<file path="src/rtl/lsu_pkg.sv">
// Shared definitions for the load/store unit: RV32I funct3 size codes, FSM states,
// memory latency bound and small request-classification helpers.
package lsu_pkg;

  localparam logic [2:0] F3_B  = 3'b000;
  localparam logic [2:0] F3_H  = 3'b001;
  localparam logic [2:0] F3_W  = 3'b010;
  localparam logic [2:0] F3_BU = 3'b100;
  localparam logic [2:0] F3_HU = 3'b101;

  localparam int MEM_LATENCY_MIN = 1;
  localparam int MEM_LATENCY_MAX = 4;
  localparam int CNT_W           = 3;

  typedef enum logic [2:0] {
    IDLE,
    RD,
    WAIT,
    WR,
    DONE,
    ERR
  } lsu_state_t;

  // Stores only exist as SB/SH/SW; the unsigned codes are load-only.
  function automatic logic funct3_legal(input logic we, input logic [2:0] f3);
    logic ok;
    case (f3)
      F3_B, F3_H, F3_W: ok = 1'b1;
      F3_BU, F3_HU:     ok = !we;
      default:          ok = 1'b0;
    endcase
    return ok;
  endfunction

  function automatic logic addr_misaligned(input logic [2:0] f3, input logic [1:0] off);
    logic mis;
    case (f3)
      F3_H, F3_HU: mis = off[0];
      F3_W:        mis = (off != 2'b00);
      default:     mis = 1'b0;
    endcase
    return mis;
  endfunction

endpackage

</file>
<file path="src/rtl/lsu_if.sv">
// Core-side request bus plus word-memory port of the load/store unit.
// master: the core/memory environment; slave: the load/store unit itself.
interface lsu_if;

  logic        req_i;
  logic        we_i;
  logic [2:0]  funct3_i;
  logic [31:0] addr_i;
  logic [31:0] wdata_i;
  logic [31:0] rdata_o;
  logic        done_o;
  logic        busy_o;
  logic        misalign_o;

  logic        mem_rd_en_o;
  logic        mem_wr_en_o;
  logic [31:0] mem_addr_o;
  logic [31:0] mem_wdata_o;
  logic [31:0] mem_rdata_i;

  modport master (
    output req_i, we_i, funct3_i, addr_i, wdata_i, mem_rdata_i,
    input  rdata_o, done_o, busy_o, misalign_o,
    input  mem_rd_en_o, mem_wr_en_o, mem_addr_o, mem_wdata_o
  );

  modport slave (
    input  req_i, we_i, funct3_i, addr_i, wdata_i, mem_rdata_i,
    output rdata_o, done_o, busy_o, misalign_o,
    output mem_rd_en_o, mem_wr_en_o, mem_addr_o, mem_wdata_o
  );

endinterface

</file>
<file path="src/rtl/lsu_align.sv">
// Combinational lane logic: extracts and extends a load lane from a memory word,
// and merges a byte/halfword store into the word for read-modify-write.
module lsu_align
  import lsu_pkg::*;
(
  input  logic [2:0]  funct3,
  input  logic [1:0]  byte_off,
  input  logic [31:0] word,
  input  logic [31:0] store_data,
  output logic [31:0] load_data,
  output logic [31:0] merged_word
);

  logic [7:0]  lane_b;
  logic [15:0] lane_h;

  always_comb begin
    lane_b = word[7:0];
    case (byte_off)
      2'd0:    lane_b = word[7:0];
      2'd1:    lane_b = word[15:8];
      2'd2:    lane_b = word[23:16];
      default: lane_b = word[31:24];
    endcase
    lane_h = byte_off[1] ? word[31:16] : word[15:0];

    case (funct3)
      F3_B:    load_data = {{24{lane_b[7]}}, lane_b};
      F3_BU:   load_data = {24'h0, lane_b};
      F3_H:    load_data = {{16{lane_h[15]}}, lane_h};
      F3_HU:   load_data = {16'h0, lane_h};
      default: load_data = word;
    endcase
  end

  // Word stores bypass the merge entirely; only the addressed lane changes otherwise.
  always_comb begin
    merged_word = word;
    case (funct3)
      F3_B: begin
        case (byte_off)
          2'd0:    merged_word[7:0]   = store_data[7:0];
          2'd1:    merged_word[15:8]  = store_data[7:0];
          2'd2:    merged_word[23:16] = store_data[7:0];
          default: merged_word[31:24] = store_data[7:0];
        endcase
      end
      F3_H: begin
        if (byte_off[1]) merged_word[31:16] = store_data[15:0];
        else             merged_word[15:0]  = store_data[15:0];
      end
      default: merged_word = store_data;
    endcase
  end

endmodule

</file>
<file path="src/rtl/load_store_unit.sv">
// RV32I load/store unit over a word-wide memory; sub-word stores use read-modify-write.
// Define LSU_MISALIGN_TRAP_EN to trap misaligned addresses instead of force-aligning them.
module load_store_unit
  import lsu_pkg::*;
#(
  parameter int MEM_LATENCY = 1
) (
  input logic   clk,
  input logic   rst_n,
  lsu_if.slave  bus
);

  localparam logic [CNT_W-1:0] LAT_INIT = CNT_W'(MEM_LATENCY);

  lsu_state_t        state_q, state_d;
  logic              we_q;
  logic [2:0]        funct3_q;
  logic [31:0]       addr_q;
  logic [31:0]       wdata_q;
  logic [31:0]       word_q;
  logic [31:0]       rdata_q;
  logic [CNT_W-1:0]  cnt_q;

  logic [31:0]       addr_in;
  logic              trap_in;
  logic [31:0]       align_word;
  logic [31:0]       load_data;
  logic [31:0]       merged_word;
  logic              rd_en;
  logic              wr_en;
  logic              done;
  logic [31:0]       wdata_out;

  always_comb begin
    addr_in = bus.addr_i;
    trap_in = !funct3_legal(bus.we_i, bus.funct3_i);
`ifdef LSU_MISALIGN_TRAP_EN
    trap_in = trap_in || addr_misaligned(bus.funct3_i, bus.addr_i[1:0]);
`else
    case (bus.funct3_i)
      F3_H, F3_HU: addr_in[0]   = 1'b0;
      F3_W:        addr_in[1:0] = 2'b00;
      default:     ;
    endcase
`endif
  end

  // During WAIT the lane logic sees the live memory word; in WR it sees the captured one.
  assign align_word = (state_q == WAIT) ? bus.mem_rdata_i : word_q;

  lsu_align u_align (
    .funct3      (funct3_q),
    .byte_off    (addr_q[1:0]),
    .word        (align_word),
    .store_data  (wdata_q),
    .load_data   (load_data),
    .merged_word (merged_word)
  );

  always_ff @(posedge clk) begin
    if (!rst_n) begin
      state_q  <= IDLE;
      we_q     <= 1'b0;
      funct3_q <= 3'b000;
      addr_q   <= '0;
      wdata_q  <= '0;
      word_q   <= '0;
      rdata_q  <= '0;
      cnt_q    <= '0;
    end else begin
      state_q <= state_d;
      if (state_q == IDLE && bus.req_i) begin
        we_q     <= bus.we_i;
        funct3_q <= bus.funct3_i;
        addr_q   <= addr_in;
        wdata_q  <= bus.wdata_i;
      end
      // WAIT spans MEM_LATENCY+1 cycles; the word is sampled when the counter reaches zero.
      case (state_q)
        RD: cnt_q <= LAT_INIT;
        WAIT: begin
          if (cnt_q != '0) begin
            cnt_q <= cnt_q - CNT_W'(1);
          end else begin
            word_q <= bus.mem_rdata_i;
            if (!we_q) rdata_q <= load_data;
          end
        end
        default: ;
      endcase
    end
  end

  always_comb begin
    state_d   = state_q;
    rd_en     = 1'b0;
    wr_en     = 1'b0;
    done      = 1'b0;
    wdata_out = '0;
    case (state_q)
      IDLE: begin
        if (bus.req_i) begin
          if (trap_in)                               state_d = ERR;
          else if (bus.we_i && bus.funct3_i == F3_W) state_d = WR;
          else                                       state_d = RD;
        end
      end
      RD: begin
        rd_en   = 1'b1;
        state_d = WAIT;
      end
      WAIT: begin
        if (cnt_q == '0) state_d = we_q ? WR : DONE;
      end
      WR: begin
        wr_en     = 1'b1;
        wdata_out = merged_word;
        state_d   = DONE;
      end
      DONE: begin
        done    = 1'b1;
        state_d = IDLE;
      end
      ERR: begin
        done    = 1'b1;
        state_d = IDLE;
      end
      default: state_d = IDLE;
    endcase
  end

`ifdef LSU_MISALIGN_TRAP_EN
  logic mis_q;

  always_ff @(posedge clk) begin
    if (!rst_n) begin
      mis_q <= 1'b0;
    end else if (state_q == IDLE && bus.req_i) begin
      mis_q <= addr_misaligned(bus.funct3_i, bus.addr_i[1:0]);
    end
  end

  assign bus.misalign_o = (state_q == ERR) && mis_q;
`else
  assign bus.misalign_o = 1'b0;
`endif

  assign bus.rdata_o     = rdata_q;
  assign bus.done_o      = done;
  assign bus.busy_o      = (state_q != IDLE);
  assign bus.mem_rd_en_o = rd_en;
  assign bus.mem_wr_en_o = wr_en;
  assign bus.mem_addr_o  = {addr_q[31:2], 2'b00};
  assign bus.mem_wdata_o = wdata_out;

endmodule
</file>
<file path="src/flat_wrapper.sv">
// flat-port wrapper written by rule: the top's interface ports become plain ports
module load_store_unit_flat import lsu_pkg::*;
#(
  parameter int MEM_LATENCY = 1
)
  (clk, rst_n, bus_req_i, bus_we_i, bus_funct3_i, bus_addr_i, bus_wdata_i, bus_mem_rdata_i, bus_rdata_o, bus_done_o, bus_busy_o, bus_misalign_o, bus_mem_rd_en_o, bus_mem_wr_en_o, bus_mem_addr_o, bus_mem_wdata_o);
  lsu_if bus_i ();
  input logic clk;
  input logic rst_n;
  input wire logic [$bits(bus_i.req_i)-1:0] bus_req_i;
  input wire logic [$bits(bus_i.we_i)-1:0] bus_we_i;
  input wire logic [$bits(bus_i.funct3_i)-1:0] bus_funct3_i;
  input wire logic [$bits(bus_i.addr_i)-1:0] bus_addr_i;
  input wire logic [$bits(bus_i.wdata_i)-1:0] bus_wdata_i;
  input wire logic [$bits(bus_i.mem_rdata_i)-1:0] bus_mem_rdata_i;
  output wire logic [$bits(bus_i.rdata_o)-1:0] bus_rdata_o;
  output wire logic [$bits(bus_i.done_o)-1:0] bus_done_o;
  output wire logic [$bits(bus_i.busy_o)-1:0] bus_busy_o;
  output wire logic [$bits(bus_i.misalign_o)-1:0] bus_misalign_o;
  output wire logic [$bits(bus_i.mem_rd_en_o)-1:0] bus_mem_rd_en_o;
  output wire logic [$bits(bus_i.mem_wr_en_o)-1:0] bus_mem_wr_en_o;
  output wire logic [$bits(bus_i.mem_addr_o)-1:0] bus_mem_addr_o;
  output wire logic [$bits(bus_i.mem_wdata_o)-1:0] bus_mem_wdata_o;
  assign bus_i.req_i = bus_req_i;
  assign bus_i.we_i = bus_we_i;
  assign bus_i.funct3_i = bus_funct3_i;
  assign bus_i.addr_i = bus_addr_i;
  assign bus_i.wdata_i = bus_wdata_i;
  assign bus_i.mem_rdata_i = bus_mem_rdata_i;
  assign bus_rdata_o = bus_i.rdata_o;
  assign bus_done_o = bus_i.done_o;
  assign bus_busy_o = bus_i.busy_o;
  assign bus_misalign_o = bus_i.misalign_o;
  assign bus_mem_rd_en_o = bus_i.mem_rd_en_o;
  assign bus_mem_wr_en_o = bus_i.mem_wr_en_o;
  assign bus_mem_addr_o = bus_i.mem_addr_o;
  assign bus_mem_wdata_o = bus_i.mem_wdata_o;
  load_store_unit #(.MEM_LATENCY(MEM_LATENCY)) u_core (.clk(clk), .rst_n(rst_n), .bus(bus_i));
endmodule
</file>
<file path="config.mk">
export PLATFORM = ihp-sg13g2
export DESIGN_NAME = load_store_unit_flat
export DESIGN_NICKNAME = d
export VERILOG_FILES = /design/src/rtl/lsu_pkg.sv /design/src/rtl/lsu_if.sv /design/src/rtl/lsu_align.sv /design/src/rtl/load_store_unit.sv /design/src/flat_wrapper.sv
export SDC_FILE = /design/constraint.sdc
export NUM_CORES = 1
export LEC_CHECK = 0
export BUFFER_PORTS_ARGS = -buffer_cell sg13g2_buf_2
export CAP_MARGIN = 5
export CORE_MARGIN = 25
export CORE_UTILIZATION = 30
export CTS_CLUSTER_DIAMETER = 200
export DETAILED_ROUTE_END_ITERATION = 8
export GPL_ROUTABILITY_DRIVEN = 1
export SETUP_SLACK_MARGIN = 0.5
export SLEW_MARGIN = 20
export SYNTH_ARGS = -nofsm -noshare
export SYNTH_HDL_FRONTEND = slang
export SYNTH_HIERARCHICAL = 1
export SYNTH_SLANG_ARGS = --single-unit
</file>
<file path="constraint.sdc">
create_clock -name clk -period 2.6 [get_ports clk]
set_input_delay 0.13 -clock clk [delete_from_list [all_inputs] [get_ports clk]]
set_output_delay 0.13 -clock clk [all_outputs]
set_load 0.02 [all_outputs]
</file>
=== Word-level counts from Yosys, hierarchy flattened ===
Cells that the tools add are included.

* Word-level logic and storage cells: 74
* Output and inout port bits: 101
* Register bits after elaboration: 138
* Input bits: 103

* Reduce and logical (&&, ||, !) cells: 20
* Bitwise gates (word level): 2
* Add/sub/neg operators: 1
* Equality and inequality tests: 17
* Muxes and demuxes: 26

{| class="wikitable"
|+ Operators by type and width
! operator !! count
|-
| $pmux W32 S4 || 1
|-
| $mux W32 || 2
|-
| $pmux W32 S2 || 1
|-
| $mux W16 || 3
|-
| $mux W8 || 4
|-
| $pmux W8 S3 || 1
|-
| $eq A3 B3 Y1 const B || 6
|-
| $mux W3 || 5
|-
| $logic_not A3 Y1 || 4
|-
| $pmux W3 S4 || 1
|-
| $eq A3 B1 Y1 const B || 3
|-
| $eq A3 B2 Y1 const B || 3
|-
| $reduce_or A3 Y1 || 3
|-
| $ne A2 B2 Y1 const B || 3
|-
| $pmux W3 S2 || 1
|-
| $reduce_and A2 Y1 || 3
|-
| $reduce_bool A3 Y1 || 2
|-
| $mux W1 || 5
|-
| $reduce_or A2 Y1 || 2
|-
| $reduce_and A3 Y1 || 1
|-
| $sub A3 B1 Y3 const B || 1
|-
| $eq A2 B1 Y1 const B || 1
|-
| $eq A2 B2 Y1 const B || 1
|-
| $logic_and A1 B1 Y1 || 2
|-
| 6 further kinds || 7
|}

=== Longest topological paths before layout ===
Gate-level depths: netlist of the first run.

* Depth in word-level cells: 6
* Depth in mapped cells: 15
* Depth with buffers taken out: 9

=== Hierarchy ===
The synthesis of the first run kept the hierarchy.

{| class="wikitable"
|+ By module, submodules not included
! module !! instances !! cells an instance !! area an instance (um2) !! seq. area each (um2)
|-
| load_store_unit || 1 || 713 || 12457.6 || 6760.5
|-
| lsu_align || 1 || 218 || 2322.7 || 0.0
|}

=== Worst setup path before layout of the first run ===
OpenSTA, ideal clock, no wires.

* Kind: flip-flop to flip-flop
* Start: reg u_core.state_q[0]
* End: reg u_core.rdata_q[27] (netlist: u_core/bus.rdata_o[27])
* Slack: 0.922 ns
* Data required time: 2.478 ns
* Arrival time: 1.556 ns
* Buffers on the path: 6
* Stages on the path, launching flop included: 16
* Library setup time: 0.122 ns
* Period minus slack after synthesis: 1.678 ns
* Path through: dfrbpq_1 > buf_8 > nor2_2 > and2_1 > buf_4 > buf_8 > mux2_1 > mux4_1 > nand3b_1 > buf_4 > and2_1 > buf_8 > buf_16 > o21ai_1 > nand2_1 > o21ai_1

* Longest elaborated chain between the ends: 4
* Elaborated cells between the ends (all ways): 6
* Classes of those cells: 1 x eq/ne; 4 x mux; 1 x reduce/logical

{| class="wikitable"
|+ RTL lines
! what !! line !! source
|-
| start: declaration || load_store_unit.sv:15 || <nowiki>lsu_state_t state_q, state_d;</nowiki>
|-
| start signal: assignment || load_store_unit.sv:71 || <nowiki>state_q <= state_d;</nowiki>
|-
| $eq A3 B2 Y1 * || load_store_unit.sv:49 || <nowiki>assign align_word = (state_q == WAIT) ? bus.mem_rdata_i : word_q;</nowiki>
|-
| $mux W32 * || load_store_unit.sv:49 ||
|-
| via u_core.align_word[15] || load_store_unit.sv:26 || <nowiki>logic [31:0] align_word;</nowiki>
|-
| $pmux W8 S3 or $mux W16 (tied branches) || lsu_align.sv:19, lsu_align.sv:25 ||
|-
| $pmux W32 S4 * || lsu_align.sv:27 || <nowiki>case (funct3)</nowiki>
|-
| via u_core.load_data[27] || load_store_unit.sv:27 || <nowiki>logic [31:0] load_data;</nowiki>
|-
| end signal: assignment || load_store_unit.sv:86 || <nowiki>if (!we_q) rdata_q <= load_data;</nowiki>
|-
| end: declaration || load_store_unit.sv:21 || <nowiki>logic [31:0] rdata_q;</nowiki>
|}

Mark *: on every way through the listed nets, which the timed path passes. The rest lies on a longest branch.
A chain may end at the register's enable or synchronous reset.

=== Worst setup path after layout of the first run ===
* Start: reg u_core.state_q[0]
* End: out bus_mem_wdata_o[17]

* Longest elaborated chain between the ends: 5
* Elaborated cells between the ends (all ways): 7
* Classes of those cells: 2 x eq/ne; 5 x mux

{| class="wikitable"
|+ RTL lines
! what !! line !! source
|-
| $eq A3 B2 Y1 * || load_store_unit.sv:49 ||
|-
| $mux W32 * || load_store_unit.sv:49 ||
|-
| via u_core.align_word[17] || load_store_unit.sv:26 ||
|-
| $mux W16 or $mux W8 (tied branches) || lsu_align.sv:49, lsu_align.sv:41 ||
|-
| $pmux W32 S2 * || lsu_align.sv:39 || <nowiki>case (funct3)</nowiki>
|-
| via u_core.merged_word[17] || load_store_unit.sv:28 || <nowiki>logic [31:0] merged_word;</nowiki>
|-
| $mux W32 * || load_store_unit.sv:100 || <nowiki>case (state_q)</nowiki>
|-
| end: declaration || flat_wrapper.sv:23 || <nowiki>output wire logic [$bits(bus_i.mem_wdata_o)-1:0] bus_mem_wdata_o;</nowiki>
|}

Marks and branches as above.

==> qor.yml, run 1 <==
vdd_drop_max_mv: 8.29
fp.dieW_um: 272
startpoint: "u_core/state_q[0]"
min-delay-path-class: "in2reg"
dp_hpwl_mm: 33.5
cp.required_ps: 2470
power.leakage_uw: 1.92
flow.area_growth_from_synthesis_pct: 34.1
setup-violations-final: 0
cts_buffers: 49
drt.antenna.violating_nets: 0
max-clock-path-buffers: 3
rsz0062_at_grt: "no"
cts.root.buffer_cell: "buf_8"
cts.reportedPaths.clkPinSlew_ps: 30
total_die_area_sq_um: 74000
max_slew.worst_pin.slew_ps: 716
ys_warn_count: 5
tap_count: 0
first_pass_iters: 5
floorplan.initialDensity: 0.305
hold_path_depth: 3
mostFrequentLayoutCell: "buf_2"
routed-wl-metal3_mm: 18.8
routed_via_count_divided_by_cell_count: 5.65
rrSetupSlack_ps: 740
area_share_of_the_leading_cell_type_in_the_synthesized_netlist: 0.457
critPathKind: "reg2out"
finalWirelength_mm: 42.8
sequential_power_share: 0.477
min_period_over_period: 0.768
critical_path.cell_chain: "nor2_2, and2_2, buf_1, mux2_1, mux2_1, mux2_1, and2_1, buf_2"
synth_sequential_area_ratio: 0.457
syn-cell-area_sq_um: 14800
ys.flop_type: "dfrbpq_1"
route.detailed.wl_per_inst_um: 30.8
utilization: 0.409
max_freq_ghz: 0.501
globalRoute.totalOverflow: 0
layout.nets: 1484
metal4_wirelength_mm: 1.46
count_of_inserted_antenna_diode_cells: 0
run_status: "finished, violations left"
combPwrFrac: 0.108
buffer_ports.inserted: 200
crit_path_top_delay_cell: "mux2_1"
final_hold_fails: 0
cts_htree_levels: 5
setup_tns_ps: 0
io_pins: 204
crit_fanout: 8
synth.largest_area_cell: "dfrbpq_1"
grt_max_degree: 17
power.internal_uw: 5140
metal2_length_mm: 22.5
remaining_drc_errors: 0
max_stage_delay_ps: 320
placementRows: 58
routabilityCongestion: 0.579
cp_common_cell: "mux2_1"
clk-insertion-delay-late_ps: 370
grt_pass1_wl_mm: 60.7
netSwitchingFraction: 0.197
antenna_violations_before_repair: 0
worstPathArrival_ps: 1870
syn_inst: 931
synthDistinctLibCells: 31
clockPowerShare: 0.414
clock_sink_count: 138
hold_path_startpoint: "bus_wdata_i[0]"
total_switching_power_uw: 1260
floorplan.core_area_sq_um: 48500
clock_skew_ps: 11.2
violated_checks: "fanout limit"
min_period_ps: 2000
cap_viol_max_count: 0
die_height_um: 272
worstRegToRegCells: 11
top_post_synthesis_cells_by_area: "dfrbpq_1 (46%), mux2_1 (11%), nand2_1 (10%)"
groute.usage.overall: 0.0745
via_count_of_the_first_global_routing_pass: 7950
endpoint_kind: "output pin"
final_cell_mix: "buf_2 (205), nand2_1 (203), tiehi (138)"
slew_viol_final: 0
synth_area_per_cell_sq_um: 15.9
maxSlewHeadroom: 0.714
critical_path.reg2reg.startpoint: "u_core/state_q[0]"
drt_iter0_markers: 580
synth-seq-cells: 138
max_fanout_violation_count: 1
drive_gt1_frac: 0.193
power-per-cell-area_nw_per_um2: 323
vias: 7848
setup.worst_path.start_class: "flop"
tritoncts: "built"
[area by class of cell]
type | count | area, sq um
Clock buffer | 49 | 1500
Clock inverter | 10 | 54.4
Fill cell | 3015 | 28700
Inverter | 25 | 136
Multi-Input combinational cell | 660 | 6650
Sequential cell | 138 | 6760
Tie cell | 141 | 1020
Timing Repair Buffer | 366 | 3700
[synthesized netlist by cell type (7+ instances only)]
master / instances
a21o_1: 15
a21oi_1: 77
a22oi_1: 43
and2_1: 68
buf_1: 58
buf_2: 21
buf_4: 12
buf_8: 11
dfrbpq_1: 138
inv_1: 25
mux2_1: 90
nand2_1: 203
nand2b_1: 8
nand3_1: 43
nor2_1: 8
nor2b_1: 14
o21ai_1: 62
or2_1: 7
[state kept, by name (all words and copies together) (netlist names)]
| register | count |
|---|---|
| u_core/word_q | 32 |
| u_core/state_q | 3 |
| u_core/addr_q | 32 |
| u_core/we_q | 1 |
| u_core/wdata_q | 32 |
| u_core/funct3_q | 3 |
| u_core/cnt_q | 3 |
| u_core/bus.rdata_o | 32 |
[per-stage QoR]
| step | hold WS (ps) | instances | area (sq um) | power, uW | setup slack (ps) |
|---|---|---|---|---|---|
| after global placement | 277 | 1257 | 17100 | 3680 | 676 |
| after CTS | 0.414 | 1387 | 19800 | 6400 | 546 |
| after floorplan | 236 | 1070 | 15800 | 3510 | 922 |
| after detailed placement | 281 | 1257 | 17100 | 3690 | 580 |
| after global routing | 0.0492 | 1389 | 19800 | 6600 | 517 |
| final | 23.8 | 1389 | 19800 | 6410 | 603 |
[what timing repair did]
action,CTS,global route
setup endpoints to repair,19,3
pin swaps,3,1
resized for setup,6,3
setup buffers,3,0
gates cloned,0,0
endpoints found under the hold margin,69,2
hold buffers,68,2
[cells by family (layout without fill, tap and decap cells)]
kind of cell           after synthesis  after routing  share of synthesized area
buffers and inverters              131            450                     0.0922
multiplexers                        91             91                      0.113
AND/OR/NAND/NOR                    370            370                      0.205
AO/OA/AOI/OAI                      199            199                      0.132
other                                2            141                   0.000982
flip-flops                         138            138                      0.457
[power by group through the flow]
stage	logic (uW)	registers, uW	clock network [uW]
after floorplan	454	3060	0
after global placement	601	3080	0
after detailed placement	605	3080	0
after CTS	677	3060	2670
after global routing	756	3070	2780
final	694	3060	2650
[worst paths after layout]
kind                                                to
worst max-delay path               bus_mem_wdata_o[17]
worst max register to register  u_core/bus.rdata_o[23]
worst min-delay path                 u_core/wdata_q[0]
worst min register to register   u_core/bus.rdata_o[8]
[critical path: cells and delay by family (launching register included)]
kind,cells,cell delay [ps]
buffers and inverters,2,320
DFF,1,220
muxes,3,600
and+or+nand+nor,3,350
[routing by layer]
layer,share of wire,vias up,GRT usage
Metal1,-,3995,-
Metal2,0.53,3603,0.186
Metal3,0.44,245,0.119
Metal4,0.034,5,0
Metal5,0.0012,-,0
Power figures use the tool's default switching activity.
==> inputs of run 2 (changes only) <==
- ABC_AREA: not set -> 1
- clock period: 2.6 -> 1.8 ns (I/O delays scaled with it)
==> qor.yml, run 2 <==
placementRows: 58  # unchanged
via_count_of_the_first_global_routing_pass: 9877  # +24%
maxSlewHeadroom: 0.909  # +0.194
cts.root.buffer_cell: "buf_8"
layout.nets: 1895  # +28%
metal4_wirelength_mm: 3.56  # +140%
run_status: "finished, violations left"
max_slew.worst_pin.slew_ps: 229  # -487 ps
tot_pwr_uw: 13000  # +100%
drive_gt1_frac: 0.299  # +0.106
power-per-cell-area_nw_per_um2: 542  # +68%
cts_buffers: 49  # unchanged
total_die_area_sq_um: 75000  # +1.4%
first_pass_iters: 5  # unchanged
mostFrequentLayoutCell: "buf_2"
filler_cell_count: 2820  # -6.5%
count_of_inserted_antenna_diode_cells: 0  # unchanged
syn-cell-area_sq_um: 15000  # +1.8%
io_pins: 204  # unchanged
non_filler_instance_count_after_layout: 1800  # +30%
worstPathArrival_ps: 2010  # +140 ps
routed-wl-metal3_mm: 22.4  # +19%
dp.cells: 1515  # +21%
setup-violations-final: 0  # unchanged
min-delay-path-class: "in2reg"
cp_common_cell: "buf_8"
grt_pass1_wl_mm: 70.9  # +17%
finalHoldWorstSlack_ps: 46.5  # +22.6 ps
crit_fanout: 6  # -2
clk-insertion-delay-late_ps: 390  # +20 ps
antenna_violations_before_repair: 0  # unchanged
final_cell_mix: "buf_2 (221), o21ai_1 (181), inv_1 (169)"
routed_via_count_divided_by_cell_count: 5.55  # -1.8%
drt.antenna.violating_nets: 0  # unchanged
max_freq_ghz: 0.572
synth_compound_area_frac: 0.239  # +0.107
grt_max_degree: 17  # unchanged
min_period_ps: 1750
remaining_drc_errors: 0  # unchanged
clock_skew_ps: 27.1  # +15.9 ps
setup_tns_ps: 0  # unchanged
synth_sequential_area_ratio: 0.449  # -0.00796
cts_htree_levels: 5  # unchanged
flow.area_growth_from_synthesis_pct: 60.0
setup.worst_path.start_class: "flop"
slew_viol_final: 0  # unchanged
crit_path_top_delay_cell: "dfrbpq_2"
top_post_synthesis_cells_by_area: "dfrbpq_1 (45%), a21oi_1 (11%), o21ai_1 (11%)"
rrSetupSlack_ps: 50  # -690 ps
synth_comb_area_leader: "compound AO/OA/AOI/OAI gates"
critPathCapture: "u_core/bus.rdata_o[13]"
groute.usage.overall: 0.0825  # +0.00797
power.leakage_uw: 1.77  # -8.2%
tap_count: 0  # unchanged
tritoncts: "built"
yosys-mux-area-fraction: 0  # -0.113
yosys-top-cells-count: "a21oi_1 (181), o21ai_1 (181), inv_1 (178)"
drt_iter0_markers: 572  # -1.4%
critical_path.cell_chain: "nor2_2, nand2_2, buf_8, buf_16, buf_8, buf_16, a21oi_2, buf_1, buf_2, nand2_2, nand3_1, nand3_1, buf_8, buf_8, o21ai_1, o21ai_1, a21oi_1"
synthDistinctLibCells: 23  # -26%
metal2_length_mm: 24.1  # +7.3%
endpoint_kind: "flop"
die_height_um: 274  # +0.72%
max-clock-path-buffers: 3  # unchanged
max_fanout_violation_count: 1  # unchanged
routabilityCongestion: 0.594  # +2.5%
synth_xor_xnor_area_share: 0  # unchanged
cap_viol_max_count: 0  # unchanged
synth_simple_gate_area_frac: 0.178  # -0.0271
finalWirelength_mm: 50.2  # +17%
synth-seq-cells: 138  # unchanged
globalRoute.totalOverflow: 0  # unchanged
worstRegToRegCells: 17  # +6
final_hold_fails: 0  # unchanged
vdd_drop_max_mv: 23.2  # +180%
seqCellArea_sq_um: 6770  # +0.19%
min_period_over_period: 0.971
crit-reg2reg-capture: "u_core/bus.rdata_o[13]"
clock_sink_count: 138  # unchanged
dp_hpwl_mm: 36.1  # +8.0%
syn_inst: 1155  # +24%
ys.flop_type: "dfrbpq_1"
ys_warn_count: 5  # unchanged
multi_input_area_sq_um: 6910  # +3.9%
fp.dieW_um: 274  # +0.72%
rsz0062_at_grt: "yes"
startpoint: "u_core/state_q[0]"
vias: 9985  # +27%
cts.reportedPaths.clkPinSlew_ps: 20  # about the same
max_stage_delay_ps: 180  # -140 ps
synth_area_per_cell_sq_um: 13.0  # -18%
area_share_of_the_leading_cell_type_in_the_synthesized_netlist: 0.449  # -0.00796
floorplan.initialDensity: 0.307  # +0.00272
route.detailed.wl_per_inst_um: 27.9  # -9.4%
violated_checks: "fanout limit"
critPathKind: "reg2reg"
synth.largest_area_cell: "dfrbpq_1"
floorplan.core_area_sq_um: 48900  # +0.87%
buffer_ports.inserted: 200  # unchanged
critical_path.reg2reg.startpoint: "u_core/state_q[0]"
cp.required_ps: 2060  # -410 ps
==> run 2: cell count changes in the layout (fill, tap and decap cells not counted), moves of 47 or more <==
cell / before / now
buf_1: 89 / 157
inv_1: 35 / 169
mux2_1: 89 / 0
o21ai_1: 62 / 181
nand2_1: 203 / 113
and2_1: 67 / 0
buf_8: 35 / 82
a21oi_1: 77 / 141
==> run 2: through the flow <==
step                      setup WS, ps  utilization  area [sq um]
final                             52.9        0.492         24100
after global placement            68.9        0.366         17900
after detailed placement          14.2        0.366         17900
after CTS                         82.9        0.466         22800
after floorplan                    456            -         16200
after global routing             -29.0        0.492         24100
==> run 2: layout make-up <==
| class | count | area share |
|---|---|---|
| clock buffer | 49 | 0.0625 |
| clock inverter | 10 | 0.00226 |
| inverter | 180 | 0.0428 |
| multi-input combinational | 723 | 0.287 |
| sequential | 138 | 0.282 |
| tie | 141 | 0.0425 |
| timing repair buffer | 559 | 0.281 |
==> run 2: power breakdown <==
part / internal, uW / switching [uW] / total [uW]
Sequential: 4860 / 223 / 5080
Combinational: 1870 / 2240 / 4110
Clock: 2650 / 1190 / 3840
Total: 9380 / 3650 / 13000
==> run 2: metal layers <==
metal   GRT usage  share of wire  vias up
Metal4    0.00659          0.071       12
Metal3      0.136           0.45      477
Metal2      0.193           0.48     4518
Metal5          0         0.0015        -
Metal1          -              -     4978
==> run 2: logic make-up (layout without fill, tap and decap cells) <==
group / Yosys count / in the layout
AO/OA/AOI/OAI: 390 / 390
AND/OR/NAND/NOR: 333 / 333
buffers and inverters: 292 / 798
flip-flops: 138 / 138
other: 2 / 141
==> run 2: what timing repair did <==
action / in CTS / in global routing
cloned: 0 / 0
setup endpoints to repair: 97 / 131
setup buffers: 93 / 31
hold endpoints to repair: 100 / 0
hold buffers: 102 / 0
gates resized for setup: 189 / 168
pin swaps: 60 / 63
==> run 2: worst min path at each step <==
stage	startpoint	to	slack, ps	cells past startpoint
floorplan	bus_funct3_i[2]	u_core/funct3_q[2]	200	2
global placement	u_core/bus.rdata_o[27]	u_core/bus.rdata_o[27]	270	2
detailed placement	u_core/addr_q[15]	u_core/addr_q[15]	280	2
CTS	bus_req_i	u_core/state_q[0]	10	5
global route	bus_req_i	u_core/state_q[0]	50	5
finish	bus_req_i	u_core/state_q[0]	50	5
==> run 2: worst max-delay path: cells and delay by family (launching register included) <==
kind                   cells  cell delay (ps)
buffers and inverters      8              720
AOI/OAI and AO/OA          4              380
and+or+nand+nor            5              350
DFF                        1              180
==> inputs of run 3 (changes only) <==
- CORE_UTILIZATION: 30 -> 39
==> qor.yml, run 3 (synthesized netlist as in run 2, its figures left out) <==
cp.required_ps: 1710  # -350 ps
run_status: "finished, violations left"
sequential_power_share: 0.403  # +0.013
fp.dieW_um: 246  # -10%
cts.reportedPaths.clkPinSlew_ps: 20  # about the same
cts_buffers: 49  # unchanged
route.detailed.wl_per_inst_um: 26.0  # -6.7%
max_slew.worst_pin.slew_ps: 242  # +13.1 ps
via_count_of_the_first_global_routing_pass: 9409  # -4.7%
critical_path.reg2reg.startpoint: "u_core/state_q[2]"
total_switching_power_uw: 3460  # -5.4%
worstRegToRegCells: 18  # +1
grt_max_degree: 17  # unchanged
clock_skew_ps: 22.0  # -5.11 ps
placementRows: 51  # -12%
routed-wl-metal3_mm: 19.9  # -11%
max_freq_ghz: 0.581  # +1.5%
power.leakage_uw: 1.09  # -38%
min-delay-path-class: "reg2reg"
tap_count: 0  # unchanged
netSwitchingFraction: 0.274  # -0.00600
globalRoute.totalOverflow: 0  # unchanged
buffer_ports.inserted: 200  # unchanged
dp_hpwl_mm: 34.0  # -5.9%
tot_pwr_uw: 12600  # -3.3%
io_pins: 204  # unchanged
total_die_area_sq_um: 60700  # -19%
max-clock-path-buffers: 3  # unchanged
grt-busiest-layer: "Metal2"
rsz0062_at_grt: "yes"
count_of_inserted_antenna_diode_cells: 0  # unchanged
clockPowerShare: 0.301  # +0.006
drt_iter0_markers: 730  # +28%
finalHoldWorstSlack_ps: 284  # +238 ps
cts.root.buffer_cell: "buf_8"
floorplan.core_area_sq_um: 37800  # -23%
flow.area_growth_from_synthesis_pct: 55.4
path_depth: 12  # -5
routabilityCongestion: 0.564  # -4.9%
clk-insertion-delay-late_ps: 380  # about the same
grt_pass1_wl_mm: 66.7  # -5.8%
mostFrequentLayoutCell: "buf_2"
critPathKind: "reg2out"
utilization: 0.619  # +0.127
setup.worst_path.start_class: "flop"
cap_viol_max_count: 0  # unchanged
hold_path_depth: 2  # -3
final_worst_setup_slack_ps: 78.4  # +25.4 ps
min_period_over_period: 0.956  # -0.0141
min_period_ps: 1720  # -25.4 ps
place_ws_ps: 73.1  # +58.9 ps
routed_via_count_divided_by_cell_count: 5.47  # -1.4%
crit-reg2reg-capture: "u_core/bus.rdata_o[9]"
crit_fanout: 6  # unchanged
vias: 9720  # -2.7%
critical_path.n_buffers_inverters: 4  # -4
gr-usage-metal2: 0.240  # +0.0470
crit_path_top_delay_cell: "dfrbpq_2"
metal4_global_route_usage: 0.00353  # -0.00306
vdd_drop_max_mv: 14.5  # -37%
metal2_length_mm: 23.3  # -3.3%
die_height_um: 246  # -10%
min_to: "u_core/addr_q[2]"
drive_gt1_frac: 0.279  # -0.0209
remaining_drc_errors: 0  # unchanged
floorplan.initialDensity: 0.398  # +0.0910
antenna_violations_before_repair: 0  # unchanged
power-per-cell-area_nw_per_um2: 539  # -0.46%
max_stage_delay_ps: 180  # about the same
combPwrFrac: 0.296  # -0.019
finalWirelength_mm: 46.2  # -7.9%
violated_checks: "fanout limit"
rrSetupSlack_ps: 150  # +100 ps
cts_htree_levels: 5  # unchanged
grt.metal3_usage: 0.151  # +0.0143
cp_top_family: "simple AND/OR/NAND/NOR gates"
layout.nets: 1872  # -1.2%
metal4_wirelength_mm: 2.90  # -18%
filler_cell_count: 2012  # -29%
power.internal_uw: 9150  # -2.5%
final_hold_fails: 0  # unchanged
endpoint_kind: "output pin"
max_fanout_violation_count: 1  # unchanged
critical_path.cell_chain: "nor2_2, nand2_2, buf_8, buf_1, buf_8, a21oi_2, nand2b_1, nand3_1, nor2b_2, nand2_1, nor2b_2, buf_8"
seqCellArea_sq_um: 6770  # about the same
tritoncts: "built"
worstPathArrival_ps: 1630  # -380 ps
hold_path_startpoint: "u_core/addr_q[2]"
clock_sink_count: 138  # unchanged
final_cell_mix: "buf_2 (231), o21ai_1 (181), inv_1 (174)"
slew_viol_final: 0  # unchanged
first_pass_iters: 5  # unchanged
cp_common_cell: "buf_8"
maxSlewHeadroom: 0.903  # -0.00522
setup-violations-final: 0  # unchanged
groute.usage.overall: 0.0962  # +0.0137
drt.antenna.violating_nets: 0  # unchanged
multi_input_area_sq_um: 6770  # -1.9%
run 3: power by group through the flow:
stage                     registers, uW  clock network [uW]  logic, uW
final                              5070                3800       3730
after global routing               5110                4000       4050
after CTS                          5070                3850       3390
after detailed placement           5110                   0       2700
after global placement             5100                   0       2680
after floorplan                    5060                   0       1880
run 3: worst reg2reg max path: stages (launching register included):
cell and delay, ps:
dfrbpq_2 180, nor2_2 80, nand2_2 60, buf_8 110, buf_16 90, buf_16 70, buf_1 70, nor2_2 60
a21oi_2 50, buf_1 90, buf_1 70, buf_1 70, buf_2 70, nand2_2 40, inv_2 40, o21ai_1 130
nand3_1 100, o21ai_1 100, a21oi_1 50
run 3: repair_timing:
item / in CTS / in global routing
hold buffers: 102 / 0
pin swaps: 60 / 49
gates resized for setup: 167 / 113
hold endpoints to repair: 102 / 0
setup endpoints to repair: 126 / 91
setup buffers: 82 / 26
run 3: worst max path at each step:
| stage | start | endpoint | slack [ps] |
|---|---|---|---|
| after floorplan | u_core/state_q[2] | u_core/bus.rdata_o[21] | 460 |
| after global placement | u_core/state_q[2] | u_core/bus.rdata_o[12] | 130 |
| after detailed placement | u_core/state_q[0] | u_core/bus.rdata_o[16] | 70 |
| after CTS | u_core/state_q[0] | bus_mem_wdata_o[18] | 80 |
| after global routing | u_core/state_q[0] | bus_mem_wdata_o[28] | -30 |
| final | u_core/state_q[2] | bus_mem_wdata_o[31] | 80 |
run 3: cell type report:
cell class,count,area share
inverter,180,0.0435
timing repair buffer,536,0.267
tie,141,0.0438
clock inverter,10,0.00233
sequential,138,0.290
clock buffer,49,0.0643
multi-input combinational,723,0.290
run 3: layer usage:
metal,part of all wire,vias up
Metal1,-,4937
Metal2,0.51,4336
Metal3,0.43,441
Metal4,0.063,6
Metal5,0.0021,-
run 3: through the flow:
| stage | instances | TNS (ps) | instance area, sq um |
|---|---|---|---|
| global placement | 1508 | 0 | 17900 |
| finish | 1777 | 0 | 23400 |
| floorplan | 1294 | 0 | 16200 |
| detailed placement | 1508 | 0 | 17900 |
| global route | 1777 | -91.8 | 23400 |
| CTS | 1751 | 0 | 22600 |
